### src/rtl/vector_mem_sequencer.sv
// rtl/vector_mem_sequencer.sv - vector load/store burst sequencer between request/data streams and a 1-cycle-latency memory.
// Optional macro VMS_ALIGN_CHECK_EN adds the err output and rejects lane-misaligned base addresses.
module vector_mem_sequencer #(
    parameter int dataSize       = 32,
    parameter int addressingSize = 32,
    parameter int vecSize        = 4
) (
    input  logic                          clk,
    input  logic                          rst_n,
    input  logic                          req_valid,
    output logic                          req_ready,
    input  logic                          req_write,
    input  logic [addressingSize-1:0]     req_addr,
    input  logic [7:0]                    req_count,
    input  logic                          wd_valid,
    output logic                          wd_ready,
    input  logic [vecSize*dataSize-1:0]   wd_data,
    output logic                          rd_valid,
    input  logic                          rd_ready,
    output logic [vecSize*dataSize-1:0]   rd_data,
    output logic                          mem_we,
    output logic [addressingSize-1:0]     mem_addr,
    output logic [vecSize*dataSize-1:0]   mem_wdata,
    input  logic [vecSize*dataSize-1:0]   mem_rdata,
`ifdef VMS_ALIGN_CHECK_EN
    output logic                          err,
`endif
    output logic                          done
);

    localparam logic [addressingSize-1:0] STEP = addressingSize'(vecSize * dataSize / 8);

    typedef enum logic [2:0] {
        IDLE,
        ST_XFER,
        LD_ADDR,
        LD_DATA,
        FINISH
    } state_t;

    state_t                    r_state;
    logic [addressingSize-1:0] r_addr;
    logic [7:0]                r_count;
    logic                      w_last;
    logic                      w_skip;

    assign w_last = (r_count == 8'd1);

`ifdef VMS_ALIGN_CHECK_EN
    localparam logic [addressingSize-1:0] ALIGN_MASK = addressingSize'(dataSize / 8 - 1);
    logic r_err;
    logic w_misaligned;

    assign w_misaligned = |(req_addr & ALIGN_MASK);
    assign w_skip       = (req_count == 8'd0) || w_misaligned;
    assign err          = done && r_err;
`else
    assign w_skip = (req_count == 8'd0);
`endif

    always_ff @(posedge clk or negedge rst_n) begin
        if (!rst_n) begin
            r_state <= IDLE;
            r_addr  <= '0;
            r_count <= '0;
`ifdef VMS_ALIGN_CHECK_EN
            r_err   <= 1'b0;
`endif
        end else begin
            case (r_state)
                IDLE: begin
                    if (req_valid) begin
                        r_addr  <= req_addr;
                        r_count <= req_count;
`ifdef VMS_ALIGN_CHECK_EN
                        r_err   <= w_misaligned;
`endif
                        if (w_skip)
                            r_state <= FINISH;
                        else if (req_write)
                            r_state <= ST_XFER;
                        else
                            r_state <= LD_ADDR;
                    end
                end
                ST_XFER: begin
                    if (wd_valid) begin
                        r_addr  <= r_addr + STEP;
                        r_count <= r_count - 8'd1;
                        if (w_last)
                            r_state <= FINISH;
                    end
                end
                LD_ADDR: r_state <= LD_DATA;
                // Address is held through LD_DATA so the registered read data stays put while stalled.
                LD_DATA: begin
                    if (rd_ready) begin
                        r_addr  <= r_addr + STEP;
                        r_count <= r_count - 8'd1;
                        r_state <= w_last ? FINISH : LD_ADDR;
                    end
                end
                FINISH: begin
                    r_state <= IDLE;
`ifdef VMS_ALIGN_CHECK_EN
                    r_err   <= 1'b0;
`endif
                end
                default: r_state <= IDLE;
            endcase
        end
    end

    assign req_ready = rst_n && (r_state == IDLE);
    assign wd_ready  = (r_state == ST_XFER);
    assign mem_we    = wd_ready && wd_valid;
    assign mem_wdata = wd_data;
    assign mem_addr  = r_addr;
    assign rd_valid  = (r_state == LD_DATA);
    assign rd_data   = mem_rdata;
    assign done      = (r_state == FINISH);

endmodule
### config.mk
export PLATFORM = asap7
export DESIGN_NAME = vector_mem_sequencer
export DESIGN_NICKNAME = d
export VERILOG_FILES = /design/src/rtl/vector_mem_sequencer.sv
export SDC_FILE = /design/constraint.sdc
export NUM_CORES = 1
export LEC_CHECK = 0
export BUFFER_PORTS_ARGS = -buffer_cell BUFx2_ASAP7_75t_R
export CORE_AREA = 1.5 1.5 18.8 19
export CORNER = TC
export DETAILED_ROUTE_END_ITERATION = 12
export DIE_AREA = 0 0 20.3 20.5
export PLACE_DENSITY = 0.64
export SYNTH_ARGS = -nofsm -noshare
export SYNTH_HDL_FRONTEND = slang
export SYNTH_SLANG_ARGS = --single-unit
### constraint.sdc
# times in ps, capacitances in fF
create_clock -name clk -period 440 [get_ports clk]
set_input_delay 44 -clock clk [delete_from_list [all_inputs] [get_ports clk]]
set_output_delay 44 -clock clk [all_outputs]
set_load 2 [all_outputs]
==> flow_summary_export.csv, run 1 <==
group,metric,value,unit
job,maxCapViolations,0,
clocking,clkLatencyLatePin,60,ps
logic_synthesis,ys_seq_elements,43,
cells_and_area,antenna_cells,0,
power_and_ir_drop,p_leak,38.4,nW
logic_synthesis,synth-compound-area-share,0.233,
sta,timing.fmax,2810,MHz
detailed_routing,drt_iter0_drc,132,
power_and_ir_drop,seqPwrFrac,0.352,
worst_setup_path,max_stage_delay,96,ps
detailed_routing,routed_via_density,7.65,
detailed_routing,drtAntennaViolNets,0,
sta,layout_min_cycle_time,356,ps
sta,report.final.slew_viol_count,0,
clocking,cts_sinks,43,
detailed_routing,drt-total-wl,1810,um
sta,slew-limit-headroom,0.232,
clocking,cts_resized,0,
sta,setup_violations,0,
logic_synthesis,synth_comb_area_leader,"buffers and inverters",
logic_synthesis,synth_area_leaders,"BUFx2 33%, DFFASRHQNx1 26%, AO21x1 6.2%, OAI21x1 4.1%, AOI22x1 3.7%",
worst_setup_path,path_cells,"AND2x2, BUFx3, OAI21x1, OA211x2, AOI21x1",
grt,grt_pass1_vias,3892,
logic_synthesis,synthTopCellsByCount,"278 x BUFx2, 44 x AO21x1, 43 x DFFASRHQNx1, 43 x INVx1, 25 x OR3x1",
detailed_routing,vias,4455,
worst_setup_path,rr_endpoint,"mem_addr[9]",
detailed_routing,wire_per_inst,3.11,um
sta,finalCritPeriodShare,0.810,
power_and_ir_drop,p_int,0.438,mW
cells_and_area,drive_above_1_share,0.313,
worst_setup_path,crit_path_end_kind,"flop",
worst_setup_path,path_class,"flop to flop",
worst_setup_path,cp.required,482,ps
cells_and_area,area_growth,-11.4,%
logic_synthesis,syn_inst,594,
worst_setup_path,critPathLaunchType,"flop",
worst_setup_path,cpLargestDelayFamily,"compound AO/OA/AOI/OAI gates",
power_and_ir_drop,p_per_area,14100,nW/um2
logic_synthesis,yosysWarnings,1,
cells_and_area,nets,755,
logic_synthesis,synth_top_cell_area_share,0.325,
grt,grt_start_max_net_pins,63,
worst_setup_path,crit_path_end,"mem_addr[9]",
logic_synthesis,synthArstFlopShare,1.00,
power_and_ir_drop,combPwrFrac,0.533,
clocking,cts_root_buffer,"BUFx4",
sta,setup_tns,0,ps
cells_and_area,final_util,0.185,
logic_synthesis,ys_seq_area_frac,0.262,
min_path,hold_class,"input port to flop",
power_and_ir_drop,clkPwrFrac,0.115,
place,dp_hpwl,1430,um
logic_synthesis,synthFlopType,"DFFASRHQNx1",
power_and_ir_drop,p_sw,0.341,mW
worst_setup_path,crit_path_max_fanout,62,
clocking,postCtsSetupRepairBufs,0,
floorplanning,die_x,20.3,um
grt,grtUsageTotal,0.0497,
grt,overflow,0,
worst_setup_path,cp_num_cells,5,
worst_setup_path,rrSetupSlack,84,ps
floorplanning,die_area,416,um2
sta,rsz0062_at_grt,"no",
logic_synthesis,synth.most_common_cell,"BUFx2",
grt,grt_pass1_wl,2460,um
sta,worst_pin_slew,246,ps
power_and_ir_drop,ir_drop,3.07,mV
status,status,"completed",
power_and_ir_drop,swShare,0.437,
worst_setup_path,slowest_stage,"DFFASRHQNx1",
logic_synthesis,synth-xor-area-share,0,
worst_setup_path,arrival,398,ps
worst_setup_path,r2r_cells,5,
worst_setup_path,startpoint,"r_state[2]",
sta,skew,4.43,ps
floorplanning,start_util,0.209,
place,portBuffers,82,
logic_synthesis,synth_simple_gate_area_share,0.146,
logic_synthesis,yosysTopAreaCell,"BUFx2",
logic_synthesis,synth_area,62.3,um2
sta,hold_violations,0,
floorplanning,core-area,299,um2
worst_setup_path,r2r_start,"r_state[2]",
place,gp_congestion,0.533,
place,dp_worst_setup_slack,87.5,ps
floorplanning,ioPinCount,595,
clocking,ctsHtreeMaxLevel,2,
detailed_routing,drtPass1Iterations,3,
sta,setup_ws,83.8,ps
logic_synthesis,synth_area_per_cell,0.105,um2
clocking,cts_buffers,5,
logic_synthesis,yosys.area_share.adder,0,
logic_synthesis,synth_cell_types,29,
worst_setup_path,worst-path-buf-inv,1,
clocking,clkTransAtPathRegs,29,ps
floorplanning,die_h,20.5,um
floorplanning,rows,64,
detailed_routing,drc,0,
clocking,cts_tree,"built",
clocking,clock_path_buffers,2,
## power by group through the flow
| stage | Combinational, mW | Sequential (mW) | Clock [mW] |
|---|---|---|---|
| 2_1_floorplan | 0.391 | 0.257 | 0 |
| 3_3_place_gp | 0.417 | 0.277 | 0 |
| 3_5_place_dp | 0.419 | 0.277 | 0 |
| 4_1_cts | 0.420 | 0.274 | 0.0906 |
| 5_1_grt | 0.441 | 0.279 | 0.0937 |
| 6_report | 0.415 | 0.274 | 0.0896 |
## per-stage QoR
stage / std cells / hold WS, ps / cell area [um2] / power (mW)
3_5_place_dp: 573 / 58.6 / 54.0 / 0.697
6_report: 582 / 3.41 / 55.2 / 0.779
4_1_cts: 581 / 0.650 / 55.1 / 0.784
3_3_place_gp: 573 / 58.6 / 54.0 / 0.694
2_1_floorplan: 636 / 22.8 / 64.2 / 0.648
5_1_grt: 582 / 1.30 / 55.2 / 0.815
## timing repair
item,4_1_cts,5_1_grt
endpoints found under the hold margin,0,1
setup endpoints to repair,0,0
hold buffers,0,1
## kinds of logic after synthesis
kind of cell | count (synthesis)
AOI/OAI and AO/OA | 130
and+or+nand+nor | 97
DFF | 43
other | 1
buffers and inverters | 323
## registers in the layout, indices dropped and copies added (netlist names)
| register | flops |
|---|---|
| mem_addr | 32 |
| r_count | 8 |
| r_state | 3 |
## worst register-to-register path, stage by stage (launching register included)
cell         delay (ps)
DFFASRHQNx1          96
AND2x2               36
BUFx3                72
OAI21x1              71
OA211x2              50
AOI21x1              14
## metal layers
metal  up-vias  wire length (um)  global-route usage
M3         368               604              0.0698
M1        1409                 -                   -
M5         176               229              0.0306
M7           -                13             0.00316
M4         358               285              0.0319
M6           8               136              0.0409
M2        2136               544              0.0927
## worst min-delay path by stage
stage / end / depth (start not counted) / from / slack [ps]
after floorplan: mem_addr[0] / 0 / rst_n / 23
after global placement: r_count[6] / 1 / r_count[6] / 59
after detailed placement: r_count[6] / 1 / r_count[6] / 59
after CTS: mem_addr[0] / 2 / req_addr[0] / 0.7
after global routing: mem_addr[24] / 3 / req_addr[24] / 1
final: mem_addr[24] / 3 / req_addr[24] / 3
## final cells by class
| cell class | instances | area (um2) |
|---|---|---|
| Tap cell | 128 | 3.73 |
| Fill cell | 1263 | 243 |
| Tie cell | 43 | 1.88 |
| Multi-Input combinational cell | 227 | 23.6 |
| Timing Repair Buffer | 90 | 6.66 |
| Inverter | 43 | 1.88 |
| Sequential cell | 43 | 16.3 |
| Clock buffer | 8 | 1.12 |
## cell usage in the layout, fill, tap and decap left out
cell type    Yosys  final
TIEHIx1          1     43
DFFASRHQNx1     43     43
BUFx4            0      5
AND2x2           3      3
OA21x2          21     21
NAND3x1          1      1
OR4x2            2      2
AO221x1          1      1
OA22x2           5      5
AND4x1           2      2
AO32x1           1      1
AOI21x1          5      5
NOR2x1           7      7
AOI211x1         1      1
OR3x1           25     25
OR4x1           21     21
BUFx3            1      7
OR2x2            7      7
AOI22x1         16     16
NAND2x1          8      8
OAI21x1         22     22
BUFx2          278     83
AO21x1          44     43
OA211x2          5      5
OR5x1            5      5
AO22x1           3      3
INVx1           43     43
AO21x2           0      1
BUFx10           0      3
OAI22x1          6      6
AND3x1          16     16
No activity file was read; power rests on OpenSTA's default activity.
==> inputs of run 2 (changes only) <==
--- a/config.mk
+++ b/config.mk
@@ -10,7 +10,7 @@
 export CORNER = TC
 export DETAILED_ROUTE_END_ITERATION = 12
 export DIE_AREA = 0 0 20.3 20.5
-export PLACE_DENSITY = 0.64
+export PLACE_DENSITY = 0.65
 export SYNTH_ARGS = -nofsm -noshare
 export SYNTH_HDL_FRONTEND = slang
 export SYNTH_SLANG_ARGS = --single-unit
==> constraint.sdc (replaced) <==
# times in ps, capacitances in fF
create_clock -name clk -period 302 [get_ports clk]
set_input_delay 30.2 -clock clk [delete_from_list [all_inputs] [get_ports clk]]
set_output_delay 30.2 -clock clk [all_outputs]
set_load 2 [all_outputs]
==> run 2 against run 1 <==
Against the previous run: die area did not move; setup slack got worse by 84 ps; largest cell class unchanged; critical path depth increased by 1; count of clock-buffer cells in the layout decreased by 2; critical path type unchanged; the run now ends with setup timing unresolved.
==> flow_summary_export.csv, run 2 (same netlist as run 1, synthesis figures left out) <==
group,metric,value,unit
min_path,hold_class,"input port to async pin",
worst_setup_path,crit_path_end_kind,"flop",
sta,hold_violations,0,
floorplanning,die_x,20.3,um
clocking,clkLatencyLatePin,60,ps
cells_and_area,largest_register_ff_count,32,
detailed_routing,drt-total-wl,1900,um
sta,slew-limit-headroom,0.506,
cells_and_area,final_cells,650,
sta,setup_violations,1,
clocking,cts_root_buffer,"BUFx4",
power_and_ir_drop,p_per_area,19900,nW/um2
worst_setup_path,cp.required,357,ps
sta,setup_ws,-0.622,ps
sta,report.final.slew_viol_count,0,
worst_setup_path,path_cells,"OR5x1, BUFx3, OR5x1, OR4x1, OA22x2, OA21x2",
clocking,ctsHtreeMaxLevel,2,
detailed_routing,drtPass1Iterations,6,
place,place_inst,613,
status,violations,"setup timing",
worst_setup_path,max_stage_delay,65,ps
cells_and_area,final_common_cell,"BUFx2",
sta,finalCritPeriodShare,1.00,
place,dpl_cell_area,57.8,um2
clocking,cts_buffers,5,
floorplanning,die_area,416,um2
status,status,"finished with violations",
detailed_routing,vias,4712,
grt,grtUsageTotal,0.0522,
clocking,cts_tree,"built",
floorplanning,ioPinCount,595,
detailed_routing,drtAntennaViolNets,0,
place,gp_congestion,0.522,
cells_and_area,antenna_cells,0,
sta,layout_min_cycle_time,303,ps
sta,setup_tns,-0.622,ps
floorplanning,start_util,0.209,
sta,worst_pin_slew,158,ps
cells_and_area,area_growth,-2.06,%
floorplanning,die_h,20.5,um
grt,grt_pass1_wl,2590,um
sta,skew,4.70,ps
worst_setup_path,path_class,"flop to flop",
detailed_routing,wire_per_inst,2.93,um
job,maxCapViolations,0,
grt,grt_start_max_net_pins,45,
worst_setup_path,arrival,358,ps
place,dp_hpwl,1490,um
sta,holdWs,3.64,ps
worst_setup_path,cpLargestDelayFamily,"simple AND/OR/NAND/NOR gates",
cells_and_area,drive_above_1_share,0.402,
clocking,clock_path_buffers,2,
cells_and_area,nets,823,
grt,grt_pass1_vias,4297,
cells_and_area,final_cell_mix,"103 x BUFx2, 48 x BUFx3",
place,portBuffers,82,
detailed_routing,drc,0,
floorplanning,rows,64,
worst_setup_path,slowest_stage,"OR5x1",
clocking,cts_sinks,43,
power_and_ir_drop,ir_drop,3.71,mV
grt,overflow,0,
worst_setup_path,crit_path_max_fanout,5,
detailed_routing,routed_via_density,7.25,
cells_and_area,n_fill_cell,1293,
sta,timing.fmax,3300,MHz
worst_setup_path,critPathLaunchType,"flop",
floorplanning,core-area,299,um2
power_and_ir_drop,p_leak,47.3,nW
sta,rsz0062_at_grt,"yes",
clocking,clkTransAtPathRegs,30,ps
worst_setup_path,crit_path_frequent_cell,"OR5x1",
worst_setup_path,worst-path-buf-inv,1,
place,dp_worst_setup_slack,-0.303,ps
cells_and_area,final_cell_area,61.0,um2
detailed_routing,drt_iter0_drc,101,
## run 2: worst paths after layout
kind                       slack, ps  cells past startpoint      endpoint    startpoint
hold reg to reg                   57                      1    r_count[6]    r_count[6]
min in group clk                   4                      4  mem_addr[15]  req_addr[15]
hold / removal                     4                      2  mem_addr[16]         rst_n
max in group asynchronous        253                      2   mem_addr[1]         rst_n
setup / recovery                -0.6                      6  mem_addr[30]   mem_addr[4]
setup reg to reg                -0.6                      6  mem_addr[30]   mem_addr[4]
## run 2: final cells by class
class / instances / area (um2) / area share
clock buffer: 6 / 0.685 / 0.0112
clock inverter: 2 / 0.190 / 0.00311
inverter: 43 / 1.88 / 0.0308
multi-input combinational: 228 / 23.7 / 0.389
sequential: 43 / 16.3 / 0.267
tap: 128 / 3.73 / 0.0612
tie: 43 / 1.88 / 0.0308
timing repair buffer: 157 / 12.6 / 0.207
## run 2: worst register-to-register path, stage by stage, from the launching register on
cell and delay (ps):
DFFASRHQNx1 64, OR5x1 65, BUFx3 29, OR5x1 47
OR4x1 43, OA22x2 28, OA21x2 23
## run 2: metrics by stage
| stage | util | power, mW |
|---|---|---|
| 2_1_floorplan | - | 0.944 |
| 3_3_place_gp | 0.194 | 1.10 |
| 3_5_place_dp | 0.194 | 1.10 |
| 4_1_cts | 0.202 | 1.22 |
| 5_1_grt | 0.204 | 1.27 |
| 6_report | 0.204 | 1.21 |
## run 2: where the power goes
part	total, mW	internal (mW)	switching (mW)	leakage, nW
Sequential	0.362	0.286	0.0760	7.83
Clock	0.109	0.0449	0.0637	1.07
Combinational	0.744	0.358	0.386	38.4
Total	1.21	0.688	0.526	47.3
## run 2: metal layers
layer	routed length, um	share of wire	global-route usage	up-vias
M5	231	0.12	0.0322	170
M2	563	0.30	0.0933	2256
M4	262	0.14	0.0276	360
M6	113	0.059	0.0362	18
M7	25	0.013	0.00632	-
M1	-	-	-	1548
M3	705	0.37	0.0829	360
## run 2: what timing repair did
item                                    in CTS  in global routing
cloned                                       0                  1
pin swaps                                    3                  8
hold buffers                                21                  0
hold endpoints to repair                    21                  0
endpoints found under the setup margin       6                 11
resized for setup                            0                  1
setup buffers                                2                  5
==> inputs of run 3 (changes only) <==
--- a/config.mk
+++ b/config.mk
@@ -11,6 +11,7 @@
 export DETAILED_ROUTE_END_ITERATION = 12
 export DIE_AREA = 0 0 20.3 20.5
 export PLACE_DENSITY = 0.65
+export REMOVE_ABC_BUFFERS = 1
 export SYNTH_ARGS = -nofsm -noshare
 export SYNTH_HDL_FRONTEND = slang
 export SYNTH_SLANG_ARGS = --single-unit
==> constraint.sdc (replaced) <==
# times in ps, capacitances in fF
create_clock -name clk -period 270 [get_ports clk]
set_input_delay 27 -clock clk [delete_from_list [all_inputs] [get_ports clk]]
set_output_delay 27 -clock clk [all_outputs]
set_load 2 [all_outputs]
==> run 3 against run 2 <==
Against the previous run: the flow still finishes with violations (setup timing); sequential share of layout area fell by 0.92 points; critical path depth decreased by 1; first-iteration DRC count rose by 76%; die area unchanged; critical endpoint is now mem_addr[28]; register-to-register slack got worse by 27 ps; power increased by 17%; utilization rose by 0.73 points; setup slack lost 27 ps; combinational power rose by 24%; routed wire length rose to 4.2 times the previous value; cell area increased by 3.6%.
==> flow_summary_export.csv, run 3 (same netlist as run 1, synthesis figures left out) <==
group,metric,value,unit
clocking,clkLatencyLatePin,59,ps
detailed_routing,drc,0,
grt,grt_pass1_vias,4380,
clocking,clkTransAtPathRegs,27,ps
sta,setup_ws,-28.0,ps
sta,hold_violations,0,
detailed_routing,wl_m4,2380,um
worst_setup_path,cp.required,310,ps
status,violations,"setup timing",
min_path,worstHoldStart,"req_addr[3]",
detailed_routing,m2Wirelength,583,um
clocking,cts_tree,"built",
sta,slew-limit-headroom,0.565,
cells_and_area,n_fill_cell,1289,
sta,report.final.slew_viol_count,0,
worst_setup_path,rrSetupSlack,-28,ps
sta,skew,4.83,ps
detailed_routing,wire_per_inst,12.0,um
clocking,ctsHtreeMaxLevel,2,
cells_and_area,area.sequential,16.3,um2
detailed_routing,drtPass1Iterations,4,
power_and_ir_drop,total_power,1.42,mW
worst_setup_path,rr_endpoint,"mem_addr[28]",
detailed_routing,vias,5554,
worst_setup_path,r2r_start,"mem_addr[8]",
worst_setup_path,critPathLaunchType,"flop",
worst_setup_path,arrival,338,ps
sta,finalCritPeriodShare,1.10,
detailed_routing,wl_m3,735,um
sta,layout_min_cycle_time,298,ps
cells_and_area,final_cell_mix,"104 x BUFx2, 68 x BUFx3",
detailed_routing,drt-total-wl,8070,um
clocking,cts_sinks,43,
floorplanning,start_util,0.209,
worst_setup_path,r2r_cells,5,
grt,overflow,0,
grt,grtUsageTotal,0.225,
min_path,holdPathEnd,"mem_addr[3]",
min_path,hold_class,"input port to flop",
place,portBuffers,82,
floorplanning,die_area,416,um2
detailed_routing,routed_via_density,8.25,
place,gp_congestion,0.827,
clocking,cts_root_buffer,"BUFx4",
sta,setup_violations,19,
cells_and_area,multiInputGateArea,23.8,um2
sta,setup_tns,-313,ps
cells_and_area,antenna_cells,0,
cells_and_area,nets,847,
power_and_ir_drop,p_leak,50.8,nW
sta,rsz0062_at_grt,"yes",
min_path,worstHoldPathCells,3,
worst_setup_path,path_class,"flop to flop",
floorplanning,die_h,20.5,um
floorplanning,core-area,299,um2
grt,grt_start_max_net_pins,45,
place,dp_hpwl,7740,um
cells_and_area,drive_above_1_share,0.429,
clocking,cts_buffers,5,
power_and_ir_drop,p_per_area,22400,nW/um2
job,maxCapViolations,0,
cells_and_area,final_util,0.212,
cells_and_area,largest_register_ff_count,32,
power_and_ir_drop,ir_drop,4.06,mV
floorplanning,ioPinCount,595,
floorplanning,rows,64,
worst_setup_path,crit_path_end_kind,"flop",
detailed_routing,drt_iter0_drc,178,
grt,grt_pass1_wl,8880,um
sta,worst_pin_slew,139,ps
cells_and_area,final_common_cell,"BUFx2",
floorplanning,die_x,20.3,um
status,status,"finished with violations",
cells_and_area,area_growth,1.43,%
worst_setup_path,crit_path_max_fanout,7,
detailed_routing,drtAntennaViolNets,0,
clocking,clock_path_buffers,2,
sta,timing.fmax,3360,MHz
==> run 3: layout make-up <==
| type | count | share of cell area |
|---|---|---|
| tie cells | 43 | 0.0298 |
| clock inverters | 1 | 0.00115 |
| repair buffers | 181 | 0.236 |
| flip-flops and latches | 43 | 0.258 |
| clock buffers | 6 | 0.00923 |
| well taps | 128 | 0.0591 |
| inverters | 43 | 0.0298 |
| multi-input cells | 228 | 0.377 |
==> run 3: routing by layer <==
| metal | up-vias | global-route usage | part of all wire |
|---|---|---|---|
| M1 | 1595 | - | - |
| M2 | 2398 | 0.0957 | 0.072 |
| M3 | 642 | 0.0772 | 0.091 |
| M4 | 615 | 0.361 | 0.29 |
| M5 | 218 | 0.589 | 0.43 |
| M6 | 86 | 0.120 | 0.056 |
| M7 | - | 0.0992 | 0.054 |
==> run 3: worst max path at each step <==
stage | start | end | slack [ps]
3_3_place_gp | mem_addr[8] | mem_addr[29] | -30
3_5_place_dp | mem_addr[7] | mem_addr[29] | -29
5_1_grt | mem_addr[4] | mem_addr[28] | -33
6_report | mem_addr[8] | mem_addr[28] | -28
4_1_cts | mem_addr[8] | mem_addr[28] | -26
2_1_floorplan | r_state[0] | mem_addr[9] | -241
==> run 3: critical path: stages, from the launching register on <==
cell	delay, ps
DFFASRHQNx1	63
OR5x1	67
OR4x2	63
OR4x1	46
AO21x1	26
AOI22x1	14
==> run 3: what timing repair did <==
| item | CTS | global route |
|---|---|---|
| gates resized for setup | 2 | 3 |
| endpoints found under the setup margin | 20 | 22 |
| pin swaps | 30 | 15 |
| hold buffers | 21 | 0 |
| gates cloned | 1 | 0 |
| setup buffers | 6 | 8 |
| hold endpoints to repair | 21 | 0 |
==> run 3: per-stage QoR <==
stage	instance area, um2	setup slack [ps]	std cells	hold slack (ps)
finish	63.2	-28.0	673	1.72
CTS	62.3	-26.1	665	1.73
global route	63.2	-33.5	673	0.0329
global placement	59.4	-29.8	630	51.7
floorplan	43.7	-241	356	5.84
detailed placement	59.4	-29.3	630	52.7
==> run 3: power by group <==
| group | internal (mW) | switching [mW] |
|---|---|---|
| combinational | 0.448 | 0.471 |
| sequential | 0.319 | 0.0735 |
| clock | 0.0390 | 0.0660 |
